The PDK used here is ASAP7 with modified .lib files: the timing, capacitance and power values were changed, while the .lef, .gds and wire RC files are unchanged. All results below are for the modified .lib, and differ from what the original PDK gives.

### src/rtl/gray_counter.sv
// gray_counter
//   Parametrised binary/Gray up/down counter with a registered Gray-to-binary
//   decode port. Every output comes straight from a flop. The Gray code is
//   computed from the next binary value and registered on the same edge, so
//   bin and gray never skew. On each enabled step gray changes in exactly one
//   bit, which makes it safe to use as a pointer crossing clock domains.
//
//   Ports
//     clk       in   single clock, rising edge
//     rst       in   synchronous active-high reset
//     en        in   count enable, one step per cycle
//     up        in   direction: 1 up, 0 down
//     load      in   synchronous load of load_bin (beats en)
//     load_bin  in   [WIDTH] binary value to load
//     gray_in   in   [WIDTH] Gray code to decode
//     bin       out  [WIDTH] registered binary count
//     gray      out  [WIDTH] registered Gray code of bin
//     wrap      out  one-cycle pulse on terminal-count rollover
//     bin_dec   out  [WIDTH] registered binary decode of gray_in
//
//   Priority on each edge: rst > load > en > hold.
//   WIDTH must be in the range 2..16.

module gray_counter #(
   parameter int WIDTH = 4
) (
   input  logic             clk,
   input  logic             rst,
   input  logic             en,
   input  logic             up,
   input  logic             load,
   input  logic [WIDTH-1:0] load_bin,
   input  logic [WIDTH-1:0] gray_in,
   output logic [WIDTH-1:0] bin,
   output logic [WIDTH-1:0] gray,
   output logic             wrap,
   output logic [WIDTH-1:0] bin_dec
);

   localparam logic [WIDTH-1:0] ONE = {{(WIDTH-1){1'b0}}, 1'b1};

   logic [WIDTH-1:0] bin_q, bin_d;
   logic [WIDTH-1:0] gray_q, gray_d;
   logic             wrap_q, wrap_d;
   logic [WIDTH-1:0] bin_dec_q, bin_dec_d;

   always_comb begin
      bin_d  = bin_q;
      wrap_d = 1'b0;
      if (load) begin
         bin_d = load_bin;
      end else if (en) begin
         if (up) begin
            bin_d  = bin_q + ONE;
            wrap_d = &bin_q;
         end else begin
            bin_d  = bin_q - ONE;
            wrap_d = ~|bin_q;
         end
      end
   end

   // Encode from the next count, not from bin_q, so gray lands on the same
   // edge as bin.
   always_comb begin
      gray_d = bin_d ^ (bin_d >> 1);
   end

   // Prefix XOR from the MSB downwards.
   always_comb begin
      bin_dec_d            = '0;
      bin_dec_d[WIDTH-1]   = gray_in[WIDTH-1];
      for (int i = WIDTH - 2; i >= 0; i--) begin
         bin_dec_d[i] = bin_dec_d[i+1] ^ gray_in[i];
      end
   end

   always_ff @(posedge clk) begin
      if (rst) begin
         bin_q     <= '0;
         gray_q    <= '0;
         wrap_q    <= 1'b0;
         bin_dec_q <= '0;
      end else begin
         bin_q     <= bin_d;
         gray_q    <= gray_d;
         wrap_q    <= wrap_d;
         bin_dec_q <= bin_dec_d;
      end
   end

   assign bin     = bin_q;
   assign gray    = gray_q;
   assign wrap    = wrap_q;
   assign bin_dec = bin_dec_q;

endmodule
### config.mk
export PLATFORM = asap7
export DESIGN_NAME = gray_counter
export DESIGN_NICKNAME = d
export VERILOG_FILES = /design/src/rtl/gray_counter.sv
export SDC_FILE = /design/constraint.sdc
export NUM_CORES = 1
export LEC_CHECK = 0
export ABC_AREA = 0
export BC_NLDM_LIB_FILES = /design/modified/asap7sc7p5t_AO_RVT_FF_nldm_211120.lib /design/modified/asap7sc7p5t_INVBUF_RVT_FF_nldm_220122.lib /design/modified/asap7sc7p5t_OA_RVT_FF_nldm_211120.lib /design/modified/asap7sc7p5t_SIMPLE_RVT_FF_nldm_211120.lib /design/modified/asap7sc7p5t_SEQ_RVT_FF_nldm_220123.lib
export CAP_MARGIN = 20
export CORE_MARGIN = 1.5
export CORE_UTILIZATION = 30
export CORNER = BC
export CTS_CLUSTER_DIAMETER = 25
export DETAILED_ROUTE_END_ITERATION = 8
export DONT_BUFFER_PORTS = 1
export GPL_TIMING_DRIVEN = 0
export SLEW_MARGIN = 10
export SYNTH_ARGS = -nofsm -noshare
export SYNTH_HDL_FRONTEND = slang
export SYNTH_SLANG_ARGS = --single-unit
### constraint.sdc
# times in ps, capacitances in fF
create_clock -name clk -period 180 [get_ports clk]
set_input_delay 9 -clock clk [delete_from_list [all_inputs] [get_ports clk]]
set_output_delay 9 -clock clk [all_outputs]
set_load 1 [all_outputs]
### asap7_excerpts/config.mk
# From asap7/config.mk (excerpt)
# The design's config.mk overrides what is set with ?=.
export DONT_USE_CELLS          = *x1p*_ASAP7* *xp*_ASAP7*
export DONT_USE_CELLS          += SDF* ICG*
export PLACE_DENSITY ?= 0.60
export MIN_ROUTING_LAYER       ?= M2
export MIN_CLK_ROUTING_LAYER   ?= M4
export MAX_ROUTING_LAYER       ?= M7
### asap7_excerpts/tech.lef
# From asap7/lef/asap7_tech_1x_201209.lef (excerpt)
LAYER M2
  TYPE ROUTING ;
  DIRECTION HORIZONTAL ;
  WIDTH 0.018 ;
  PITCH 0.045 0.036 ;
END M2
LAYER M3
  TYPE ROUTING ;
  DIRECTION VERTICAL ;
  PITCH 0.036 ;
  WIDTH 0.018 ;
END M3
LAYER M4
  TYPE ROUTING ;
  DIRECTION HORIZONTAL ;
  PITCH 0.048 ;
  WIDTH 0.024 ;
END M4
LAYER M5
  TYPE ROUTING ;
  DIRECTION VERTICAL ;
  PITCH 0.048 ;
  WIDTH 0.024 ;
END M5
LAYER M6
  TYPE ROUTING ;
  DIRECTION HORIZONTAL ;
  PITCH 0.064 ;
  WIDTH 0.032 ;
END M6
LAYER M7
  TYPE ROUTING ;
  DIRECTION VERTICAL ;
  PITCH 0.064 ;
  WIDTH 0.032 ;
  TYPE ROUTING ;
  DIRECTION VERTICAL ;
END M7
# From asap7/lef/asap7sc7p5t_28_R_1x_220121a.lef (excerpt)
SITE asap7sc7p5t
  CLASS CORE ;
  SIZE 0.054 BY 0.270 ;
END asap7sc7p5t
### asap7_excerpts/setRC.tcl
# From asap7/setRC.tcl (excerpt)
# Resistance in kohm and capacitance in fF, per um of wire. Final timing uses extracted values instead.
set_layer_rc -layer M2 -resistance 4.62311E-02 -capacitance 1.84542E-01
set_layer_rc -layer M3 -resistance 3.63251E-02 -capacitance 1.53955E-01
set_layer_rc -layer M4 -resistance 2.03083E-02 -capacitance 1.89434E-01
set_layer_rc -layer M5 -resistance 1.93005E-02 -capacitance 1.71593E-01
set_layer_rc -layer M6 -resistance 1.18619E-02 -capacitance 1.76146E-01
set_layer_rc -layer M7 -resistance 1.25311E-02 -capacitance 1.47030E-01
set_wire_rc -signal -resistance 3.23151E-02 -capacitance 1.73323E-01
set_wire_rc -clock -resistance 5.13971E-02 -capacitance 1.44549E-01
### asap7_excerpts/modified/cells.lib
/* modified .lib (not the original values) */
/* Excerpt of the modified library that the flow read. It holds, for a selection of cell families,
   the type with the most instances after synthesis. It also covers part of the worst setup path
   after synthesis. Delay tables are given for some arcs of that path, cut to the rows and columns
   near its slews and loads. Of an arc's conditions, only those that set its delay on the path are
   kept. The other tables are samples, cut to their first index points. All files have the units and
   conditions of the first. Everything else is left out. */
/* /design/modified/asap7sc7p5t_AO_RVT_FF_nldm_211120.lib (modified) */
library (asap7sc7p5t_AO_RVT_FF_nldm_211120) {
  delay_model : table_lookup;
  capacitive_load_unit (1,ff);
  leakage_power_unit : "1pW";
  time_unit : "1ps";
  voltage_unit : "1V";
  nom_voltage : 0.77;
  lu_table_template (delay_template_7x7_x1) {
    variable_1 : input_net_transition;
    variable_2 : total_output_net_capacitance;
  }
  cell (AOI21x1_ASAP7_75t_R) {
    area : 0.11664;
    leakage_power () {
      value : 232.683;
    }
    pin (Y) {
      direction : output;
      function : "(!A1 * !B) + (!A2 * !B)";
      timing () {
        related_pin : "B";
        timing_sense : negative_unate;
        timing_type : combinational;
        when : "(A1 * !A2)";
        cell_rise (delay_template_7x7_x1) {
          index_1 ("10, 20");
          index_2 ("0.72, 1.44, 2.88");
          values ( \
            "6.693, 8.11232, 10.8772", \
            "8.46878, 10.2525, 13.2325" \
          );
        }
      }
    }
    pin (A1) {
      direction : input;
      capacitance : 1.21499;
      rise_capacitance : 1.19881;
      fall_capacitance : 1.21499;
    }
    pin (A2) {
      direction : input;
      capacitance : 1.06797;
      rise_capacitance : 1.06706;
      fall_capacitance : 1.06797;
    }
    pin (B) {
      direction : input;
      capacitance : 1.21679;
      rise_capacitance : 1.21679;
      fall_capacitance : 1.21435;
    }
  }
}
/* /design/modified/asap7sc7p5t_INVBUF_RVT_FF_nldm_220122.lib (modified) */
library (asap7sc7p5t_INVBUF_RVT_FF_nldm_211120) {
  lu_table_template (delay_template_7x7_x1) {
    variable_1 : input_net_transition;
    variable_2 : total_output_net_capacitance;
  }
  power_lut_template (power_template_7x7_x1) {
    variable_1 : input_transition_time;
    variable_2 : total_output_net_capacitance;
  }
  cell (BUFx2_ASAP7_75t_R) {
    area : 0.0729;
    leakage_power () {
      value : 193.962;
    }
    pin (Y) {
      direction : output;
      function : "A";
      timing () {
        related_pin : "A";
        timing_sense : positive_unate;
        timing_type : combinational;
        cell_rise (delay_template_7x7_x1) {
          index_1 ("5, 10");
          index_2 ("1.44, 2.88, 5.76");
          values ( \
            "13.603, 16.0545, 20.4017", \
            "15.2375, 17.6828, 22.0326" \
          );
        }
      }
    }
    pin (A) {
      direction : input;
      capacitance : 0.490486;
      rise_capacitance : 0.490486;
      fall_capacitance : 0.4902;
    }
  }
  cell (INVx1_ASAP7_75t_R) {
    area : 0.04374;
    leakage_power () {
      value : 61.9708;
    }
    pin (Y) {
      direction : output;
      function : "!A";
      internal_power () {
        related_pin : "A";
        rise_power (power_template_7x7_x1) {
          index_1 ("5, 10, 20");
          index_2 ("0.72, 1.44");
          values ( \
            "0.148308, 0.152744", \
            "0.142795, 0.145465", \
            "0.144721, 0.145764" \
          );
        }
      }
    }
    pin (A) {
      direction : input;
      capacitance : 0.629019;
      rise_capacitance : 0.628984;
      fall_capacitance : 0.629019;
    }
  }
  cell (INVx2_ASAP7_75t_R) {
    area : 0.05832;
    pin (Y) {
      direction : output;
      function : "!A";
      timing () {
        related_pin : "A";
        timing_sense : negative_unate;
        timing_type : combinational;
        cell_rise (delay_template_7x7_x1) {
          index_1 ("5, 10, 20, 40");
          index_2 ("2.88, 5.76");
          values ( \
            "7.10852, 11.1317", \
            "8.87044, 12.8236", \
            "11.7134, 16.4725", \
            "15.5491, 22.0065" \
          );
        }
      }
    }
    pin (A) {
      direction : input;
      capacitance : 1.21481;
      rise_capacitance : 1.21393;
      fall_capacitance : 1.21481;
    }
  }
}
/* /design/modified/asap7sc7p5t_OA_RVT_FF_nldm_211120.lib (modified) */
library (asap7sc7p5t_OA_RVT_FF_nldm_211120) {
  lu_table_template (delay_template_7x7_x1) {
    variable_1 : input_net_transition;
    variable_2 : total_output_net_capacitance;
  }
  cell (OA211x2_ASAP7_75t_R) {
    area : 0.11664;
    pin (Y) {
      direction : output;
      function : "(A1 * B * C) + (A2 * B * C)";
      timing () {
        related_pin : "C";
        timing_sense : positive_unate;
        timing_type : combinational;
        when : "(A1 * A2 * B)";
        cell_fall (delay_template_7x7_x1) {
          index_1 ("5, 10");
          index_2 ("1.44, 2.88");
          values ( \
            "29.3152, 32.4519", \
            "30.9642, 34.1154" \
          );
        }
      }
    }
    pin (A1) {
      direction : input;
      capacitance : 0.481638;
      rise_capacitance : 0.477609;
      fall_capacitance : 0.481638;
    }
    pin (A2) {
      direction : input;
      capacitance : 0.507673;
      rise_capacitance : 0.50736;
      fall_capacitance : 0.507673;
    }
    pin (B) {
      direction : input;
      capacitance : 0.388945;
      rise_capacitance : 0.388945;
      fall_capacitance : 0.382959;
    }
    pin (C) {
      direction : input;
      capacitance : 0.398062;
      rise_capacitance : 0.398062;
      fall_capacitance : 0.390836;
    }
  }
  cell (OAI21x1_ASAP7_75t_R) {
    area : 0.11664;
    leakage_power () {
      value : 258.24;
    }
    pin (Y) {
      direction : output;
      function : "(!A1 * !A2) + (!B)";
    }
    pin (A1) {
      direction : input;
      capacitance : 1.1029;
      rise_capacitance : 1.1029;
      fall_capacitance : 1.09018;
    }
    pin (A2) {
      direction : input;
      capacitance : 0.960239;
      rise_capacitance : 0.959073;
      fall_capacitance : 0.960239;
    }
    pin (B) {
      direction : input;
      capacitance : 1.22721;
      rise_capacitance : 1.22666;
      fall_capacitance : 1.22721;
    }
  }
}
/* /design/modified/asap7sc7p5t_SIMPLE_RVT_FF_nldm_211120.lib (modified) */
library (asap7sc7p5t_SIMPLE_RVT_FF_nldm_250407) {
  lu_table_template (delay_template_7x7) {
    variable_1 : input_net_transition;
    variable_2 : total_output_net_capacitance;
  }
  power_lut_template (power_template_7x7) {
    variable_1 : input_transition_time;
    variable_2 : total_output_net_capacitance;
  }
  cell (AND2x2_ASAP7_75t_R) {
    area : 0.08748;
    cell_leakage_power : 241.268;
    leakage_power () {
      value : 241.268;
    }
    pin (Y) {
      direction : output;
      function : "(A * B)";
      timing () {
        related_pin : "B";
        timing_sense : positive_unate;
        timing_type : combinational;
        cell_rise (delay_template_7x7) {
          index_1 ("5, 10");
          index_2 ("1.44, 2.88");
          values ( \
            "16.59, 19.453", \
            "18.2484, 21.099" \
          );
        }
      }
    }
    pin (A) {
      direction : input;
      capacitance : 0.605114;
      rise_capacitance : 0.605114;
      fall_capacitance : 0.593033;
    }
    pin (B) {
      direction : input;
      capacitance : 0.617402;
      rise_capacitance : 0.616469;
      fall_capacitance : 0.617402;
    }
  }
  cell (FAx1_ASAP7_75t_R) {
    area : 0.20412;
    cell_leakage_power : 239.959;
    leakage_power () {
      value : 239.959;
    }
    pin (CON) {
      direction : output;
      function : "(!A * !B) + (!A * !CI) + (!B * !CI)";
    }
    pin (SN) {
      direction : output;
      function : "(A * B * !CI) + (A * !B * CI) + (!A * B * CI) + (!A * !B * !CI)";
      timing () {
        related_pin : "B";
        timing_sense : positive_unate;
        timing_type : combinational;
        when : "(A * !CI)";
        cell_rise (delay_template_7x7) {
          index_1 ("10, 20");
          index_2 ("0.72, 1.44, 2.88");
          values ( \
            "17.1441, 23.1052, 34.7743", \
            "19.0266, 25.0394, 36.7558" \
          );
        }
      }
    }
    pin (A) {
      direction : input;
      capacitance : 1.94112;
      rise_capacitance : 1.94112;
      fall_capacitance : 1.93933;
    }
    pin (B) {
      direction : input;
      capacitance : 2.12988;
      rise_capacitance : 2.12677;
      fall_capacitance : 2.12988;
    }
    pin (CI) {
      direction : input;
      capacitance : 1.56873;
      rise_capacitance : 1.56659;
      fall_capacitance : 1.56873;
    }
  }
  cell (NAND2x1_ASAP7_75t_R) {
    area : 0.08748;
    cell_leakage_power : 144.585;
    leakage_power () {
      value : 144.585;
    }
    pin (Y) {
      direction : output;
      function : "(!A) + (!B)";
      timing () {
        related_pin : "A";
        timing_sense : negative_unate;
        timing_type : combinational;
        cell_fall (delay_template_7x7) {
          index_1 ("10, 20, 40");
          index_2 ("0.72, 1.44");
          values ( \
            "7.37519, 9.25694", \
            "8.62341, 10.794", \
            "10.107, 12.8722" \
          );
        }
      }
    }
    pin (A) {
      direction : input;
      capacitance : 1.23004;
      rise_capacitance : 1.23004;
      fall_capacitance : 1.19165;
    }
    pin (B) {
      direction : input;
      capacitance : 1.23183;
      rise_capacitance : 1.22999;
      fall_capacitance : 1.23183;
    }
  }
  cell (NOR2x1_ASAP7_75t_R) {
    area : 0.08748;
    cell_leakage_power : 73.8554;
    leakage_power () {
      value : 73.8554;
    }
    pin (Y) {
      direction : output;
      function : "(!A * !B)";
      timing () {
        related_pin : "A";
        timing_sense : negative_unate;
        timing_type : combinational;
        cell_rise (delay_template_7x7) {
          index_1 ("5, 10");
          index_2 ("0.72, 1.44");
          values ( \
            "7.48223, 9.5654", \
            "8.8262, 10.9759" \
          );
        }
      }
    }
    pin (A) {
      direction : input;
      capacitance : 0.91513;
      rise_capacitance : 0.88431;
      fall_capacitance : 0.91513;
    }
    pin (B) {
      direction : input;
      capacitance : 0.92752;
      rise_capacitance : 0.92752;
      fall_capacitance : 0.925873;
    }
  }
  cell (OR4x1_ASAP7_75t_R) {
    area : 0.10206;
    cell_leakage_power : 134.531;
    leakage_power () {
      value : 134.531;
    }
    pin (Y) {
      direction : output;
      function : "(A) + (B) + (C) + (D)";
      timing () {
        related_pin : "A";
        timing_sense : positive_unate;
        timing_type : combinational;
        cell_rise (delay_template_7x7) {
          index_1 ("5, 10");
          index_2 ("0.72, 1.44");
          values ( \
            "10.5726, 12.7555", \
            "12.0832, 14.2688" \
          );
        }
      }
    }
    pin (A) {
      direction : input;
      capacitance : 0.696346;
      rise_capacitance : 0.696346;
      fall_capacitance : 0.694703;
    }
    pin (B) {
      direction : input;
      capacitance : 0.650464;
      rise_capacitance : 0.638273;
      fall_capacitance : 0.650464;
    }
    pin (C) {
      direction : input;
      capacitance : 0.649074;
      rise_capacitance : 0.635646;
      fall_capacitance : 0.649074;
    }
    pin (D) {
      direction : input;
      capacitance : 0.66827;
      rise_capacitance : 0.65367;
      fall_capacitance : 0.66827;
    }
  }
  cell (XOR2x2_ASAP7_75t_R) {
    area : 0.16038;
    cell_leakage_power : 274.433;
    leakage_power () {
      value : 274.433;
    }
    pin (Y) {
      direction : output;
      function : "(A * !B) + (!A * B)";
      timing () {
        related_pin : "A";
        timing_sense : non_unate;
        timing_type : combinational;
        cell_rise (delay_template_7x7) {
          index_1 ("10, 20, 40");
          index_2 ("1.44, 2.88");
          values ( \
            "24.4626, 27.0409", \
            "27.0036, 29.5841", \
            "30.7608, 33.321" \
          );
        }
      }
      internal_power () {
        related_pin : "B";
        rise_power (power_template_7x7) {
          index_1 ("5, 10");
          index_2 ("1.44, 2.88");
          values ( \
            "1.40459, 1.41926", \
            "1.39129, 1.40892" \
          );
        }
      }
    }
    pin (A) {
      direction : input;
      capacitance : 0.816577;
      rise_capacitance : 0.75335;
      fall_capacitance : 0.816577;
    }
    pin (B) {
      direction : input;
      capacitance : 0.887027;
      rise_capacitance : 0.887027;
      fall_capacitance : 0.881664;
    }
  }
}
/* /design/modified/asap7sc7p5t_SEQ_RVT_FF_nldm_220123.lib (modified) */
library (asap7sc7p5t_SEQ_RVT_FF_nldm_220123) {
  lu_table_template (delay_template_7x7) {
    variable_1 : input_net_transition;
    variable_2 : total_output_net_capacitance;
  }
  power_lut_template (passive_power_template_7x1) {
    variable_1 : input_transition_time;
  }
  cell (DFFHQNx1_ASAP7_75t_R) {
    area : 0.2916;
    leakage_power () {
      value : 197.414;
    }
    pin (QN) {
      direction : output;
      function : "IQN";
      timing () {
        related_pin : "CLK";
        timing_sense : non_unate;
        timing_type : rising_edge;
        cell_fall (delay_template_7x7) {
          index_1 ("5, 10, 20");
          index_2 ("0.72, 1.44, 2.88");
          values ( \
            "26.099, 28.9891, 33.6681", \
            "27.3343, 30.2269, 34.907", \
            "29.5334, 32.4268, 37.102" \
          );
        }
      }
    }
    pin (CLK) {
      direction : input;
      capacitance : 0.417608;
      rise_capacitance : 0.413959;
      fall_capacitance : 0.417608;
      internal_power () {
        when : "(!D * !QN)";
        fall_power (passive_power_template_7x1) {
          index_1 ("5, 10, 20");
          values ( \
            "0.481759, 0.47787, 0.474409" \
          );
        }
      }
    }
    pin (D) {
      direction : input;
      capacitance : 0.49708;
      rise_capacitance : 0.49708;
      fall_capacitance : 0.495405;
    }
    ff (IQN,IQNN) {
      clocked_on : "CLK";
      next_state : "!D";
    }
  }
}
The following results are with the modified .lib, not the original.
## After elaboration in Yosys (flattened, before gate mapping)

Index checks and enable logic that the tools add are counted.

- Bits in registers: 13
- Input bits: 13
- Word-level logic and storage cells: 19

- Add/sub/neg operators: 2
- Mux-type cells: 4
- Bitwise gates (word level): 5
- Reduce and logical (&&, ||, !) cells: 4

Operators by type and width:

| cell | number |
|---|---|
| 2-to-1 mux 4 bit | 3 |
| adder 4 x 1 -> 4 bit (second input constant) | 1 |
| AND reduction 4 bit | 1 |
| OR reduction 4 bit | 1 |
| subtractor 4 x 1 -> 4 bit (second input constant) | 1 |
| bitwise XOR 4 x 3 -> 4 bit | 1 |
| OR reduction 3 bit | 1 |
| bitwise XOR 1 bit | 3 |
| zero test 1 bit | 1 |
| 2-to-1 mux 1 bit | 1 |
| NOT 1 bit | 1 |

## Longest topological paths before layout

- Word-level depth: 5
- Mapped depth: 7

## Least setup slack after synthesis

Ideal clock, no wire load.

- Path type: register to register
- From: register bin_q[0], in the netlist bin[0]
- To: register gray_q[0], in the netlist gray[0]
- Data arrival time: 155.4 ps
- Data required time: 167.8 ps
- Path slack: 12.4 ps
- Stages on the path, launching flop included: 8
- Clock period less this slack: 167.6 ps
- Path through: DFFHQNx1 > INVx2 > FAx1 > NAND2x1 > OA211x2 > AOI21x1 > XOR2x2 > AND2x2

- Cells in the longest elaborated chain, start to end: 5
- Elaborated cells on any way between the ends: 6
- Those cells by class: 2 x add/sub; 3 x mux; 1 x bitwise

RTL lines:

| item | line | source |
|---|---|---|
| from (decl) | 42 | `logic [WIDTH-1:0] bin_q, bin_d;` |
| from (signal assigned) | 85 | `bin_q <= bin_d;` |
| subtractor 4 x 1 -> 4 bit or adder 4 x 1 -> 4 bit (tied branches) | 57, 54 |  |
| 2-to-1 mux 4 bit | 53 | `if (up) begin` |
| 2-to-1 mux 4 bit * | 52 | `end else if (en) begin` |
| 2-to-1 mux 4 bit * | 50 | `if (load) begin` |
| bitwise XOR 4 x 3 -> 4 bit * | 66 | `gray_d = bin_d ^ (bin_d >> 1);` |
| to (signal assigned) | 86 | `gray_q <= gray_d;` |
| to (decl) | 43 | `logic [WIDTH-1:0] gray_q, gray_d;` |

Every way passes the cells marked *; elsewhere a longest branch is shown, timed or not.
A chain may end at the register's enable or synchronous reset.

## Final worst setup path

Ends and elaborated chain as after synthesis.

## Cells and area after synthesis, for the excerpt's cell types

Instances and area:

| cell type | number | area of all instances (µm²) |
|---|---|---|
| INVx1 | 13 | 0.569 |
| DFFHQNx1 | 12 | 3.499 |
| AND2x2 | 5 | 0.437 |
| NOR2x1 | 5 | 0.437 |
| XOR2x2 | 4 | 0.642 |
| INVx2 | 4 | 0.233 |
| OR4x1 | 3 | 0.306 |
| NAND2x1 | 3 | 0.262 |
| BUFx2 | 3 | 0.219 |
| AOI21x1 | 2 | 0.233 |
| OAI21x1 | 2 | 0.233 |
| FAx1 | 1 | 0.204 |
| OA211x2 | 1 | 0.117 |
| types not in the excerpt (12) | 17 | 2.070 |
| total | 75 | 9.462 |

## Worst setup path after synthesis, arc by arc

Ideal clock, no wire load.

- Path type: register to register
- Launch clock arrival: 0.0 ps

Arcs:

| cell type | pins | edges | slew at the input (ps) | fanout | load (fF) | arc delay (ps) | arrival at the output (ps) |
|---|---|---|---|---|---|---|---|
| DFFHQNx1 | CLK->QN | rise->fall | 0.0 | 3 | 2.68 | 31.8 | 31.8 |
| INVx2 | A->Y | fall->rise | 19.2 | 3 | 3.77 | 12.9 | 44.7 |
| FAx1 | B->SN | rise->rise | 16.2 | 1 | 1.23 | 22.6 | 67.3 |
| NAND2x1 | A->Y | rise->fall | 22.5 | 1 | 0.39 | 7.8 | 75.1 |
| OA211x2 | C->Y | fall->fall | 9.3 | 1 | 1.21 | 30.3 | 105.3 |
| AOI21x1 | B->Y | fall->rise | 11.5 | 3 | 2.51 | 10.5 | 115.8 |
| XOR2x2 | A->Y | rise->rise | 15.2 | 1 | 0.62 | 24.3 | 140.2 |
| AND2x2 | B->Y | rise->rise | 6.5 | 1 | 0.50 | 15.2 | 155.4 |

- Data arrival time: 155.4 ps
- Data required time: 167.8 ps
- Path slack: 12.4 ps

The following results are with the modified .lib, not the original.
==> flow_metrics.py <==
metrics = {
    "worst_setup_path": {
        "worstPathRequired_ps": 205,
        "cp-end-kind": "flop",
        "critPathMaxFanout": 3,
        "critPathLaunchType": "flop",
        "criticalPathCategory": "flop to flop",
        "cp.arrival_ps": 193,
    },
    "logic_synthesis": {
        "postSynthCellCount": 75,
        "synth-seq-area-share": 0.370,
        "synth_area_um2": 9.46,
        "syn_area_per_cell_um2": 0.126,
        "yosysWarnings": 1,
        "ys_types": 25,
        "ys_ff_latch": 12,
        "synthesis.nets": 89,
    },
    "clock_tree": {
        "ctsHtreeMaxLevel": 1,
        "cts.clk_slew.worst_paths_ps": 15,
        "insertion_delay_ps": 30,
        "cts_max_path_buffers": 2,
        "cts_num_sinks": 12,
        "cts_root_buffer": "BUFx2",
        "cts_tree": "done",
        "cts_buffers": 3,
        "postCtsSetupRepairBufs": 0,
    },
    "routing": {
        "routedWlPerCell_um": 1.20,
        "m2_length_um": 69,
        "vias_per_cell": 4.49,
        "wirelength_um": 158,
        "first_pass_iters": 2,
        "dr_wl_m4_um": 28,
        "m3_length_um": 53,
        "drcViolationCount": 0,
        "vias": 593,
        "drtIter0Drc": 1,
        "postRouteAntennaNets": 0,
    },
    "timing": {
        "rsz0062_at_grt": "no",
        "min_period_ps": 168,
        "relSlewSlack": 0.903,
        "fin_ws_ps": 11.9,
        "tns_ps": 0,
        "hold_violations": 0,
        "slew_violations": 0,
        "setup_violations": 0,
        "min_period_over_period": 0.934,
        "worstMarginPinSlew_ps": 31.0,
        "skew_ps": 1.48,
        "fmax_ghz": 5.95,
    },
    "cells_and_area": {
        "final_layout_size_suffix_gt1_frac": 0.478,
        "fin_nets": 107,
        "fillers": 167,
        "final_util": 0.399,
        "diodes": 0,
        "finalInstanceArea_um2": 12.0,
        "syn_to_final_growth_pct": 26.5,
        "final_cells": 132,
        "final_cell_mix": "19 x BUFx2, 13 x INVx1, 12 x DFFHQNx1",
        "mostFrequentLayoutCell": "BUFx2",
    },
    "grt": {
        "grt_max_degree": 9,
        "grt_overflow": 0,
        "grt_use_total": 0.0280,
        "grt_pass1_wl_um": 271,
        "grt_pass1_vias": 606,
    },
    "status": {
        "status": "complete, no violations",
    },
    "placement": {
        "postPlaceCellArea_um2": 10.6,
        "post-dp-hpwl_um": 131,
        "place_ws_ps": 6.61,
        "port_buffers": 0,
        "globalplace.congestion": 0.499,
        "place_inst": 115,
    },
    "run": {
        "cap_violations": 0,
    },
    "die": {
        "std_cell_rows": 20,
        "start_util": 0.315,
        "chipHeight_um": 8.62,
        "die_w_um": 8.62,
        "coreArea_um2": 30.0,
        "io_pins": 26,
        "die_area_um2": 74.2,
    },
    "pwr": {
        "p_leak_uw": 0.0131,
        "peakVddDrop_uv": 7130,
        "p_per_area_mw_per_mm2": 17300,
    },
    "hold_path": {
        "hold_class": "input pin to flop",
    },
}
==> cell type report <==
class	count	area (um2)	share of cell area
multi-input cells	41	4.78	0.400
flip-flops and latches	12	3.50	0.292
well taps	40	1.17	0.0974
repair buffers	13	0.948	0.0792
inverters	18	0.875	0.0731
clock buffers	4	0.394	0.0329
plain buffers	4	0.306	0.0256
==> repair_timing <==
item / 4_1_cts / 5_1_grt
hold endpoints to repair: 8 / 0
gates resized for setup: 0 / 0
hold buffers: 13 / 0
==> state kept, by name, summed over array words and instances (netlist names) <==
register  count
wrap          1
gray          3
bin           4
bin_dec       4
==> metrics by stage <==
step	hold slack [ps]	total power (uW)
detailed placement	15.5	141
global placement	15.4	141
floorplan	15.1	137
finish	4.27	208
CTS	4.35	210
global route	3.75	217
==> layer usage <==
layer	up-vias	part of all wire	track usage
M1	261	-	-
M3	38	0.34	0.0412
M4	9	0.18	0.0274
M6	0	0	0
M7	-	0	0
M2	285	0.44	0.0594
M5	0	0.044	0.0131
==> final timing paths <==
| check | from | end | slack [ps] | cells past startpoint |
|---|---|---|---|---|
| max | bin[0] | gray[0] | 12 | 7 |
| min | load | wrap | 4 | 3 |
| max reg2reg | bin[0] | gray[0] | 12 | 7 |
| min reg2reg | bin[3] | gray[2] | 60 | 4 |
==> cells in the mapped netlist, drive strengths merged <==
library cell  number  area share
OA21               2       0.022
AO31               1       0.025
AOI21              2       0.025
NAND2              3       0.028
XOR2               4       0.068
NAND3              1       0.017
INV               18       0.092
AO21               1      0.0092
NOR3               1       0.017
XNOR2              3       0.051
OR4                3       0.032
AND4               1       0.012
AND2               5       0.046
BUF                4       0.032
OAI21              2       0.025
OR5                1       0.012
OA211              1       0.012
NOR2               5       0.046
DFFHQN            12        0.37
FA                 1       0.022
OR2                1      0.0092
OR3                3       0.028
==> cells by family after synthesis <==
family,share of synthesized area
AOI/OAI and AO/OA,0.117
xor gates and xnor gates,0.119
adders and majority gates,0.0216
buffers and inverters,0.125
DFF,0.370
and+or+nand+nor,0.248
==> critical path, stage by stage, from the launching register on <==
cell and delay [ps]:
DFFHQNx1 36, INVx2 14, FAx1 23, NAND2x1 8, OA211x2 31, AOI21x1 10
XOR2x2 24, AND2x2 15
==> report_power, final <==
part           internal (uW)  total, uW  switching (uW)
logic                   34.6       66.0            31.3
clock network           35.3       62.8            27.5
registers               74.5       78.8            4.31
total                    144        208            63.2
Power figures use the tool's default switching activity.
